<file path="src/rtl/sub_pkg.sv">
// sub_pkg: shared FSM states and digit-count helpers for the digit-serial subtractor
package sub_pkg;
  typedef enum logic [1:0] {IDLE, BUSY, DONE} state_t;
  function automatic int nd(input int w, input int d);
    return (d > 0) ? w / d : 1;
  endfunction
  function automatic int cnt_w(input int w, input int d);
    return (nd(w, d) > 1) ? $clog2(nd(w, d)) : 1;
  endfunction
endpackage

</file>
<file path="src/rtl/full_sub.sv">
// full_sub: one-bit full subtractor cell
module full_sub (
  input  logic a,
  input  logic b,
  input  logic bi,
  output logic d,
  output logic bo
);
  assign d  = a ^ b ^ bi;
  assign bo = (~a & b) | (~(a ^ b) & bi);
endmodule

</file>
<file path="src/rtl/sub_slice.sv">
// sub_slice: DIGIT-bit ripple-borrow subtractor built from full_sub cells
module sub_slice #(
  parameter int DIGIT = 8
) (
  input  logic [DIGIT-1:0] a,
  input  logic [DIGIT-1:0] b,
  input  logic             bi,
  output logic [DIGIT-1:0] y,
  output logic             bo,
  output logic             b_msb_in
);
  logic [DIGIT:0] br;
  assign br[0]    = bi;
  assign bo       = br[DIGIT];
  assign b_msb_in = br[DIGIT-1];
  for (genvar i = 0; i < DIGIT; i++) begin : g_cell
    full_sub u_fs (.a(a[i]), .b(b[i]), .bi(br[i]), .d(y[i]), .bo(br[i+1]));
  end
endmodule

</file>
<file path="src/rtl/multicycle_sub.sv">
// multicycle_sub: digit-serial a - b - bin with valid/ready handshakes and zero/overflow flags
module multicycle_sub
  import sub_pkg::*;
#(
  parameter int WIDTH = 32,
  parameter int DIGIT = 8
) (
  input  logic             clk,
  input  logic             rst,
  input  logic             in_valid,
  output logic             in_ready,
  input  logic [WIDTH-1:0] a,
  input  logic [WIDTH-1:0] b,
  input  logic             bin,
  output logic             out_valid,
  input  logic             out_ready,
  output logic [WIDTH-1:0] y,
  output logic             bout,
  output logic             zero,
  output logic             ovf
);
  localparam int NDIG = nd(WIDTH, DIGIT);
  localparam int CW   = cnt_w(WIDTH, DIGIT);
  if (DIGIT < 1 || DIGIT > WIDTH || WIDTH % DIGIT != 0) begin : g_bad_digit
    $error("multicycle_sub: DIGIT must be in 1..WIDTH and divide WIDTH");
  end
  state_t          state_q, state_d;
  logic [CW-1:0]    cnt_q, cnt_d;
  logic [WIDTH-1:0] a_q, a_d, b_q, b_d, y_q, y_d;
  logic             brw_q, brw_d, bout_q, bout_d, zero_q, zero_d, ovf_q, ovf_d;
  logic [DIGIT-1:0] s_y;
  logic             s_bo, s_bm, accept, last;
  assign in_ready  = (state_q == IDLE) || (state_q == DONE && out_ready);
  assign out_valid = (state_q == DONE);
  assign accept    = in_valid && in_ready;
  assign last      = (cnt_q == CW'(NDIG - 1));
  assign y    = y_q;
  assign bout = bout_q;
  assign zero = zero_q;
  assign ovf  = ovf_q;
  sub_slice #(.DIGIT(DIGIT)) u_slice (
    .a(a_q[cnt_q*DIGIT +: DIGIT]),
    .b(b_q[cnt_q*DIGIT +: DIGIT]),
    .bi(brw_q),
    .y(s_y),
    .bo(s_bo),
    .b_msb_in(s_bm)
  );
  // next state: write one digit per BUSY cycle, flags on the last digit, capture on acceptance
  always_comb begin
    state_d = state_q;
    cnt_d   = cnt_q;
    a_d     = a_q;
    b_d     = b_q;
    brw_d   = brw_q;
    y_d     = y_q;
    bout_d  = bout_q;
    zero_d  = zero_q;
    ovf_d   = ovf_q;
    if (state_q == BUSY) begin
      y_d[cnt_q*DIGIT +: DIGIT] = s_y;
      brw_d = s_bo;
      cnt_d = cnt_q + CW'(1);
      if (last) begin
        state_d = DONE;
        cnt_d   = '0;
        bout_d  = s_bo;
        ovf_d   = s_bm ^ s_bo;
        zero_d  = ~|y_d;
      end
    end else if (state_q == DONE && out_ready) begin
      state_d = IDLE;
    end
    if (accept) begin
      state_d = BUSY;
      cnt_d   = '0;
      a_d     = a;
      b_d     = b;
      brw_d   = bin;
      y_d     = '0;
      bout_d  = 1'b0;
      zero_d  = 1'b0;
      ovf_d   = 1'b0;
    end
  end
  // state and datapath registers
  always_ff @(posedge clk or posedge rst) begin
    if (rst) begin
      state_q <= IDLE;
      cnt_q   <= '0;
      a_q     <= '0;
      b_q     <= '0;
      brw_q   <= 1'b0;
      y_q     <= '0;
      bout_q  <= 1'b0;
      zero_q  <= 1'b0;
      ovf_q   <= 1'b0;
    end else begin
      state_q <= state_d;
      cnt_q   <= cnt_d;
      a_q     <= a_d;
      b_q     <= b_d;
      brw_q   <= brw_d;
      y_q     <= y_d;
      bout_q  <= bout_d;
      zero_q  <= zero_d;
      ovf_q   <= ovf_d;
    end
  end
endmodule

</file>
<file path="config.mk">
export PLATFORM = ihp-sg13g2
export DESIGN_NAME = multicycle_sub
export DESIGN_NICKNAME = d
export VERILOG_FILES = /design/src/rtl/sub_pkg.sv /design/src/rtl/full_sub.sv /design/src/rtl/sub_slice.sv /design/src/rtl/multicycle_sub.sv
export SDC_FILE = /design/constraint.sdc
export NUM_CORES = 1
export LEC_CHECK = 0
export ABC_AREA = 1
export BUFFER_PORTS_ARGS = -buffer_cell sg13g2_buf_2
export CAP_MARGIN = 20
export CELL_PAD_IN_SITES_DETAIL_PLACEMENT = 1
export CELL_PAD_IN_SITES_GLOBAL_PLACEMENT = 2
export CORE_MARGIN = 20
export CORE_UTILIZATION = 40
export CTS_CLUSTER_SIZE = 8
export DETAILED_ROUTE_END_ITERATION = 8
export GPL_TIMING_DRIVEN = 0
export PLACE_DENSITY = 0.95
export REMOVE_ABC_BUFFERS = 1
export SLEW_MARGIN = 20
export SYNTH_ARGS = -nofsm -noshare
export SYNTH_HDL_FRONTEND = slang
export SYNTH_SLANG_ARGS = --single-unit
</file>
<file path="constraint.sdc">
create_clock -name clk -period 5.5 [get_ports clk]
set_input_delay 0.55 -clock clk [delete_from_list [all_inputs] [get_ports clk]]
set_output_delay 0.55 -clock clk [all_outputs]
set_load 0.02 [all_outputs]
</file>
Word-level counts from Yosys, hierarchy flattened
Cells that the tools add are included.
Cells by class
  bitwise operators: 57
  reductions and logical operators: 11
  divide/modulo/power cells: 0
  $lt $le $gt $ge: 0
  add/subtract/negate cells: 2
  eq/ne operators: 4
  shifts and indexed selects: 4
  multiplexer cells: 21
  multipliers: 0
Operators with widths (number)
  $mux 32: 2
  $shiftx 32x6->8: 2
  $neg 5->34: 1
  $shift 8x34->32 const A: 1
  $shiftx 8x34->32: 1
  $bwmux 32: 1
  $reduce_or 32->1: 1
  $xor 1x1->1: 17
  $and 1x1->1: 16
  $not 1->1: 16
  $mux 2: 7
  $mux 1: 11
  $or 1x1->1: 8
  $eq 2x2->1 const B: 2
  $reduce_and 2->1: 2
  $reduce_bool 2->1: 2
  $ne 3x3->1 const B: 1
  $reduce_bool 3->1: 1
  $add 2x1->2 const B: 1
  $eq 2x1->1 const B: 1
  $logic_and 1x1->1: 2
  $logic_not 2->1: 1
  $logic_not 1->1: 1
  $logic_or 1x1->1: 1
Storage, ports and cells
  memories kept: 0
  ROM bits: 0
  latch bits: 0
  register bits after elaboration: 104
  bits of input ports: 69
  output and inout bits: 37
  memory bits (writable): 0

Logic depth before layout (Yosys ltp)
Gate-level depths: netlist of run 1.
  word-level depth: 25
  depth in mapped cells: 27
  mapped depth without buffers: 25

Hierarchy
A second synthesis of run 1 with hierarchy kept.
Second synthesis, totals
  cells, all modules: 574
  area, all modules: 9854.5 µm²
Modules (own cells, without submodules)
  multicycle_sub: instances 1, cells each 486, area each 9143.3 µm²
  full_sub: instances 8, cells each 11, area each 88.9 µm²

Least setup slack after synthesis of run 1
Ideal clock, no wire load.
  path kind: input to register
  start point: in out_ready
  end point: reg zero_q, in the netlist zero
  data required time: 5.383 ns
  data arrival time: 1.720 ns
  setup slack: 3.663 ns
  stages on the path: 16
  path buffers: 0
  cells stage by stage: inv_1 -> a21oi_1 -> nand2_1 -> nand2_1 -> nand2_1 -> inv_1 -> nand3_1 -> nor2_1 -> nand3_1 -> nor3_1 -> nand3_1 -> nor3_1 -> nand3_1 -> nor3_1 -> nand3_1 -> nand2_1
On the way
  longest elaborated chain between the ends: 5
Ends and longest elaborated chain
  start, declared: line multicycle_sub.sv:16  | input logic out_ready,
  $logic_and 1x1->1 *: line multicycle_sub.sv:33  | assign in_ready = (state_q == IDLE) || (state_q == DONE && out_ready);
  $logic_or 1x1->1 *: line multicycle_sub.sv:33
  via in_ready: line multicycle_sub.sv:11  | output logic in_ready,
  $logic_and 1x1->1 *: line multicycle_sub.sv:35  | assign accept = in_valid && in_ready;
  $reduce_bool 2->1 (no line)
  $reduce_and 2->1 (no line)
  end signal, assigned: line multicycle_sub.sv:106  | zero_q <= zero_d;
  end, declared: line multicycle_sub.sv:30  | logic brw_q, brw_d, bout_q, bout_d, zero_q, zero_d, ovf_q, ovf_d;
The timed path passes the listed nets; every way through them passes the cells marked *.
A chain may end at the register's enable or synchronous reset.

Worst setup path after layout of run 1
  start point: reg cnt_q[0]
  end point: reg zero_q, in the netlist zero
On the way
  longest elaborated chain between the ends: 25
Ends and longest elaborated chain
  start, declared: line multicycle_sub.sv:28  | logic [CW-1:0] cnt_q, cnt_d;
  start signal, assigned: line multicycle_sub.sv:100  | cnt_q <= cnt_d;
  $shiftx 32x6->8 (on tied branches): line multicycle_sub.sv:42, multicycle_sub.sv:43
  $xor 1x1->1: line full_sub.sv:9, full_sub.sv:10
  $not 1->1: line full_sub.sv:10  | assign bo = (~a & b) | (~(a ^ b) & bi);
  $and 1x1->1: line full_sub.sv:10
  $or 1x1->1: line full_sub.sv:10
  $and 1x1->1: line full_sub.sv:10
  $or 1x1->1: line full_sub.sv:10
  $and 1x1->1: line full_sub.sv:10
  (+9 left out)
  $xor 1x1->1: line full_sub.sv:9  | assign d = a ^ b ^ bi;
  $shiftx 8x34->32: line multicycle_sub.sv:61  | y_d[cnt_q*DIGIT +: DIGIT] = s_y;
  $bwmux 32: line multicycle_sub.sv:61
  $reduce_or 32->1: line multicycle_sub.sv:69  | zero_d = ~|y_d;
  $logic_not 1->1: line multicycle_sub.sv:69
  $mux 1: line multicycle_sub.sv:64  | if (last) begin
  $mux 1: line multicycle_sub.sv:60  | if (state_q == BUSY) begin
  $mux 1: line multicycle_sub.sv:74  | if (accept) begin
Several ways; a longest one is shown, not always the timed one. The select of a mux whose other input is x is not followed.

==> qor.csv, run 1 <==
metric,value,unit
hpwl dp,18.3,mm
final net count,793,
layout cell share with drive strength beyond 1,0.221,
post-CTS resize count,0,
Final Non-Filler Cells,730,
die height,196,um
failing checks,max-fanout violations,
Metal3 Routed Length,10.4,mm
maxcap violations,0,
die width,196,um
DRT iter0 DRCs,146,
Worst EP required,5.69,ns
drt total wl,23.2,mm
routed length on Metal4,281,um
"Setup violations, final",0,
Place WS,2.06,ns
aggregate global-route resource usage,0.0828,
achievable frequency,0.299,GHz
max-fanout violation count,1,
Max Transition Viols Final,0,
Worst path depth,22,
post-CTS setup buffers,0,
Buf/Inv on CP,6,
Tcrit/Tclk final,0.608,
critical path class,reg -> reg,
fillcell total,1598,
setup repair after global routing missed its margin,no,
CTS root buf,buf_8,
Synth top area share,0.525,
Via density,5.95,
Worst R2R End,zero$_DFFE_PP0P_,
DR WL/cell,31.8,um
cell family with most CP delay,simple AND/OR/NAND/NOR gates,
DRC violations left,0,
Rel. slew slack,0.862,
number of buffers created by CTS,17,
hold path startpoint,a_q[17]$_DFFE_PP0P_,
layout overhead on the synthesized area,18.9,%
Critical Path End Type,flip-flop,
H-tree depth,4,
synth top area cells,"dfrbpq_1, mux2_1, nand2_1",
Synth Flop Type,dfrbpq_1,
cell count after placement,705,
Final Hold Fails,0,
Post-synth top cells,"nand2_1, dfrbpq_1, mux2_1, o21ai_1, inv_1",
# Taps,0,
Port Buffers,105,
Worst setup SP type,flip-flop,
First-pass DRT Iterations,4,
sum of routed wire segments on Metal2,12.6,mm
Tmin final,3.34,ns
gr ovfl total,0,
vias in the first global route,4787,
most common cell in the netlist,nand2_1,
IO Count,106,
Slowest cell on crit path,buf_1,
antenna-violating nets left,0,
via count,4347,
synthesized flop and latch total,104,
setup TNS,0,ns
first-pass GRT wire length,35.5,mm
cell chain of the critical path,buf_1 > nand2_2 > buf_1 > inv_8 > buf_1 > buf_1 > buf_1 > nand2_2 > o21ai_1 > nor2_2 > xnor2_1 > xor2_1 > a21oi_1 > nor2_1 > nand3_1 > nor3_1 > nand3_1 > nor3_1 > nand3_1 > nor3_1 > nand3_1 > nand2_1,
hold worst-path end,a_q[17]$_DFFE_PP0P_,
Worst-Skew Late Latency,0.30,ns
CORE AREA,0.0235,mm2
HP Class,reg -> reg,
pin count of the biggest net entering global routing,17,
cell count after synthesis,567,
CP most frequent cell,buf_1,
leading area contributor after synthesis,dfrbpq_1,
Yosys warning count,1,
Min Hold Slack,0.293,ns
worst setup margin,2.16,ns
hold_buf cts,0,
WHS Path Cells,2,
critical path arrival,3.53,ns
reg2reg start,cnt_q[0]$_DFFE_PP0P_,
"Clk pin slew, worst setup/hold paths",0.03,ns
Worst-Margin Slew,0.345,ns
status,"complete, but fails checks",
Initial Utilization,0.412,
mapped cell area,0.00970,mm2
CP max stage delay,0.27,ns
clock skew,0.00361,ns
Final GP Congestion,0.542,
die area,0.0383,mm2
clk sinks,104,
number of cell rows,40,
CTS tree,built,
depth of the worst register-to-register path,22,
antenna cell count,0,
synthesized area per cell,17.1,um2
worst reg2reg setup slack,2.16,ns
sequential share of the synthesized area,0.525,
initial antenna violation count,0,
post-synthesis cell type count,27,
crit path max fanout,8,
CTS Buffer Depth,2,
[kinds of logic after synthesis]
family | share of synthesized area
AND/OR/NAND/NOR | 0.210
flip-flops | 0.525
AO/OA/AOI/OAI | 0.0796
buffers and inverters | 0.0645
multiplexers | 0.109
XOR/XNOR | 0.0120
[area by class of cell]
| type | count | area (um2) | area share |
|---|---|---|---|
| inverters | 44 | 279 | 0.0242 |
| repair buffers | 165 | 1390 | 0.120 |
| flip-flops and latches | 104 | 5090 | 0.442 |
| clock inverters | 8 | 43.5 | 0.00378 |
| clock buffers | 17 | 749 | 0.0650 |
| multi-input cells | 392 | 3980 | 0.345 |
[cell usage in the layout, fill, tap and decap left out, types with 2 or more instances in the layout]
| master | n |
|---|---|
| nand2_1 | 120 |
| mux2_1 | 58 |
| inv_8 | 3 |
| xnor2_1 | 4 |
| o21ai_1 | 42 |
| inv_1 | 48 |
| buf_2 | 105 |
| nor2b_2 | 2 |
| nand2b_1 | 17 |
| dfrbpq_1 | 104 |
| nor2b_1 | 4 |
| a21oi_1 | 16 |
| xor2_1 | 4 |
| nand3_1 | 35 |
| a221oi_1 | 2 |
| nor2_2 | 8 |
| buf_1 | 60 |
| nor2_1 | 26 |
| and2_1 | 4 |
| nor3_1 | 4 |
| buf_16 | 16 |
| nand2_2 | 25 |
| a22oi_1 | 20 |
[per-stage QoR]
step / area [um2] / utilization
after floorplan: 9350 / -
after global placement: 10300 / 0.438
after detailed placement: 10700 / 0.457
after CTS: 11500 / 0.491
after global routing: 11500 / 0.491
final: 11500 / 0.491
[layer usage]
layer   GRT usage  share of wire
Metal2      0.208           0.54
Metal3      0.132           0.45
Metal5          0              0
Metal4   0.000230          0.012
[sequential cells by signal, summed over array words and instances, names as in the netlist, 2 cells and up]
name,count
a_q,32
b_q,32
y,32
cnt_q,2
state_q,2
[worst max-delay path by stage]
stage	endpoint	start
after floorplan	bout$_DFFE_PP0P_	out_ready
after global routing	zero$_DFFE_PP0P_	cnt_q[0]$_DFFE_PP0P_
final	zero$_DFFE_PP0P_	cnt_q[0]$_DFFE_PP0P_
after CTS	zero$_DFFE_PP0P_	cnt_q[0]$_DFFE_PP0P_
after global placement	zero$_DFFE_PP0P_	out_ready
after detailed placement	zero$_DFFE_PP0P_	cnt_q[0]$_DFFE_PP0P_
[worst register-to-register path: stages (launching register included)]
cell	delay, ns
dfrbpq_1	0.21
buf_1	0.25
nand2_2	0.15
buf_1	0.27
inv_8	0.05
buf_1	0.16
buf_1	0.19
buf_1	0.24
nand2_2	0.08
o21ai_1	0.06
nor2_2	0.07
xnor2_1	0.15
xor2_1	0.23
a21oi_1	0.13
nor2_1	0.09
nand3_1	0.12
nor3_1	0.12
nand3_1	0.10
nor3_1	0.13
nand3_1	0.13
nor3_1	0.14
nand3_1	0.12
nand2_1	0.05
Power of run 1 is not shown: default switching activity piles up to over one toggle a cycle in this logic, so the estimate is an artifact.
==> run 2: changes to the inputs <==
--- a/config.mk
+++ b/config.mk
@@ -11,11 +11,11 @@
 export CELL_PAD_IN_SITES_DETAIL_PLACEMENT = 1
 export CELL_PAD_IN_SITES_GLOBAL_PLACEMENT = 2
 export CORE_MARGIN = 20
-export CORE_UTILIZATION = 40
+export CORE_UTILIZATION = 37
 export CTS_CLUSTER_SIZE = 8
 export DETAILED_ROUTE_END_ITERATION = 8
 export GPL_TIMING_DRIVEN = 0
-export PLACE_DENSITY = 0.95
+export PLACE_DENSITY = 0.9
 export REMOVE_ABC_BUFFERS = 1
 export SLEW_MARGIN = 20
 export SYNTH_ARGS = -nofsm -noshare
==> constraint.sdc (replaced) <==
create_clock -name clk -period 3.2 [get_ports clk]
set_input_delay 0.32 -clock clk [delete_from_list [all_inputs] [get_ports clk]]
set_output_delay 0.32 -clock clk [all_outputs]
set_load 0.02 [all_outputs]
==> run 2 against run 1 <==
The run still ends with max-fanout violations unresolved. Register-to-register slack worse by 1.8 ns. Global-route usage shrank 0.34 points. Count of clock-buffer cells in the layout is the same. Clock skew grew 0.0021 ns. Largest cell class unchanged. Highest routed layer unchanged.
==> qor.csv, run 2 (synthesis gave the netlist of run 1 again) <==
metric,value,unit,change
Rel. slew slack,0.890,,+0.0277
antenna-violating nets left,0,,unchanged
"Clk pin slew, worst setup/hold paths",0.03,ns,about the same
worst reg2reg setup slack,0.33,ns,-1.83 ns
hpwl dp,19.1,mm,+4.1%
cell count after placement,706,,+0.14%
Worst setup SP type,flip-flop,,
Min Hold Slack,0.196,ns,-0.0967 ns
Worst EP required,3.39,ns,-2.30 ns
final net count,794,,+0.13%
max-fanout violation count,1,,unchanged
initial antenna violation count,0,,unchanged
depth of the worst register-to-register path,20,,-9.1%
Initial Utilization,0.379,,-0.0337
IO Count,106,,unchanged
CTS tree,built,,
setup repair after global routing missed its margin,no,,
achievable frequency,0.348,GHz,+16%
die area,0.0408,mm2,+6.4%
gr ovfl total,0,,unchanged
most frequent cells in the layout,"nand2_1, buf_2, dfrbpq_1, mux2_1, buf_1",,
cell chain of the critical path,nor2_2 > buf_1 > buf_2 > buf_1 > nand2_2 > nand2_2 > nor2_2 > nor2_1 > o21ai_1 > xor2_1 > a21oi_1 > nor2_1 > nand3_1 > nor3_1 > nand3_1 > nor3_1 > nand3_1 > nor3_1 > nand3_1 > nand2_1,,
"Setup violations, final",0,,unchanged
status,"complete, but fails checks",,
"commonest non-fill, non-tap cell in the layout",nand2_1,,
Tcrit/Tclk final,0.897,,+0.289
CP max stage delay,0.34,ns,+0.07 ns
Max Transition Viols Final,0,,unchanged
Via density,5.94,,-0.32%
layout overhead on the synthesized area,19.1,%,
crit path max fanout,8,,unchanged
HP Class,in -> reg,,
drt total wl,23.9,mm,+3.0%
DRT iter0 DRCs,213,,+46%
WHS Path Cells,3,,+1
number of buffers created by CTS,17,,unchanged
# Taps,0,,unchanged
failing checks,max-fanout violations,,
via count,4339,,-0.18%
aggregate global-route resource usage,0.0795,,-0.00337
hold_buf cts,0,,unchanged
Final GP Congestion,0.548,,+1.1%
Final Non-Filler Cells,731,,+0.14%
critical path arrival,3.06,ns,-0.47 ns
post-CTS setup buffers,0,,unchanged
number of cell rows,42,,+5.0%
clk sinks,104,,unchanged
Tmin final,2.87,ns,-0.472 ns
Final Hold Fails,0,,unchanged
post-CTS resize count,0,,unchanged
Port Buffers,105,,unchanged
CTS Buffer Depth,2,,unchanged
CTS root buf,buf_8,,
CORE AREA,0.0256,mm2,+8.9%
Slowest cell on crit path,dfrbpq_1,,
critical path class,reg -> reg,,
DR WL/cell,32.7,um,+2.9%
die width,202,um,+3.2%
Place WS,0.196,ns,-1.87 ns
maxcap violations,0,,unchanged
layout cell share with drive strength beyond 1,0.226,,+0.00517
vias in the first global route,4786,,-0.021%
First-pass DRT Iterations,4,,unchanged
Worst-Skew Late Latency,0.31,ns,about the same
clock skew,0.00572,ns,+0.00211 ns
DRC violations left,0,,unchanged
antenna cell count,0,,unchanged
H-tree depth,4,,unchanged
pin count of the biggest net entering global routing,17,,unchanged
die height,202,um,+3.2%
first-pass GRT wire length,36.0,mm,+1.5%
Critical Path End Type,flip-flop,,
worst setup margin,0.329,ns,-1.83 ns
Worst-Margin Slew,0.275,ns,-0.0696 ns
CP most frequent cell,nand3_1,,
run 2: final cells by class:
| type | count | area, um2 |
|---|---|---|
| clock buffers | 17 | 749 |
| clock inverters | 8 | 43.5 |
| fillers | 1740 | 14100 |
| inverters | 44 | 279 |
| multi-input cells | 392 | 3980 |
| flip-flops and latches | 104 | 5090 |
| repair buffers | 166 | 1400 |
run 2: worst max-delay path: cells and delay by family, from the launching register on:
family | cells | cell delay (ns)
AND/OR/NAND/NOR | 14 | 1.26
buffers and inverters | 3 | 0.55
XOR/XNOR | 1 | 0.23
AO/OA/AOI/OAI | 2 | 0.33
flip-flops | 1 | 0.34
run 2: worst paths after layout:
| kind | end | from |
|---|---|---|
| worst max-delay path | zero$_DFFE_PP0P_ | cnt_q[1]$_DFFE_PP0P_ |
| worst min-delay path | a_q[25]$_DFFE_PP0P_ | a[25] |
| worst max register to register | zero$_DFFE_PP0P_ | cnt_q[1]$_DFFE_PP0P_ |
| worst min register to register | b_q[25]$_DFFE_PP0P_ | b_q[25]$_DFFE_PP0P_ |
| max in group asynchronous | a_q[5]$_DFFE_PP0P_ | rst |
| min in group asynchronous | y[25]$_DFFE_PP0P_ | rst |
run 2: per-layer routing:
layer   track usage  up-vias  routed length, um
Metal5            0        -                  0
Metal1            -     2279                  -
Metal4            0        0                359
Metal3        0.128       50              10700
Metal2        0.197     2010              12900
run 2: stage by stage:
| step | utilization | TNS (ns) | instance area (um2) |
|---|---|---|---|
| after global routing | 0.451 | 0 | 11500 |
| after floorplan | - | -0.0293 | 9350 |
| after CTS | 0.451 | 0 | 11500 |
| after global placement | 0.402 | -15.50 | 10300 |
| final | 0.451 | 0 | 11500 |
| after detailed placement | 0.420 | 0 | 10700 |
Power of run 2 is left out for the same reason.
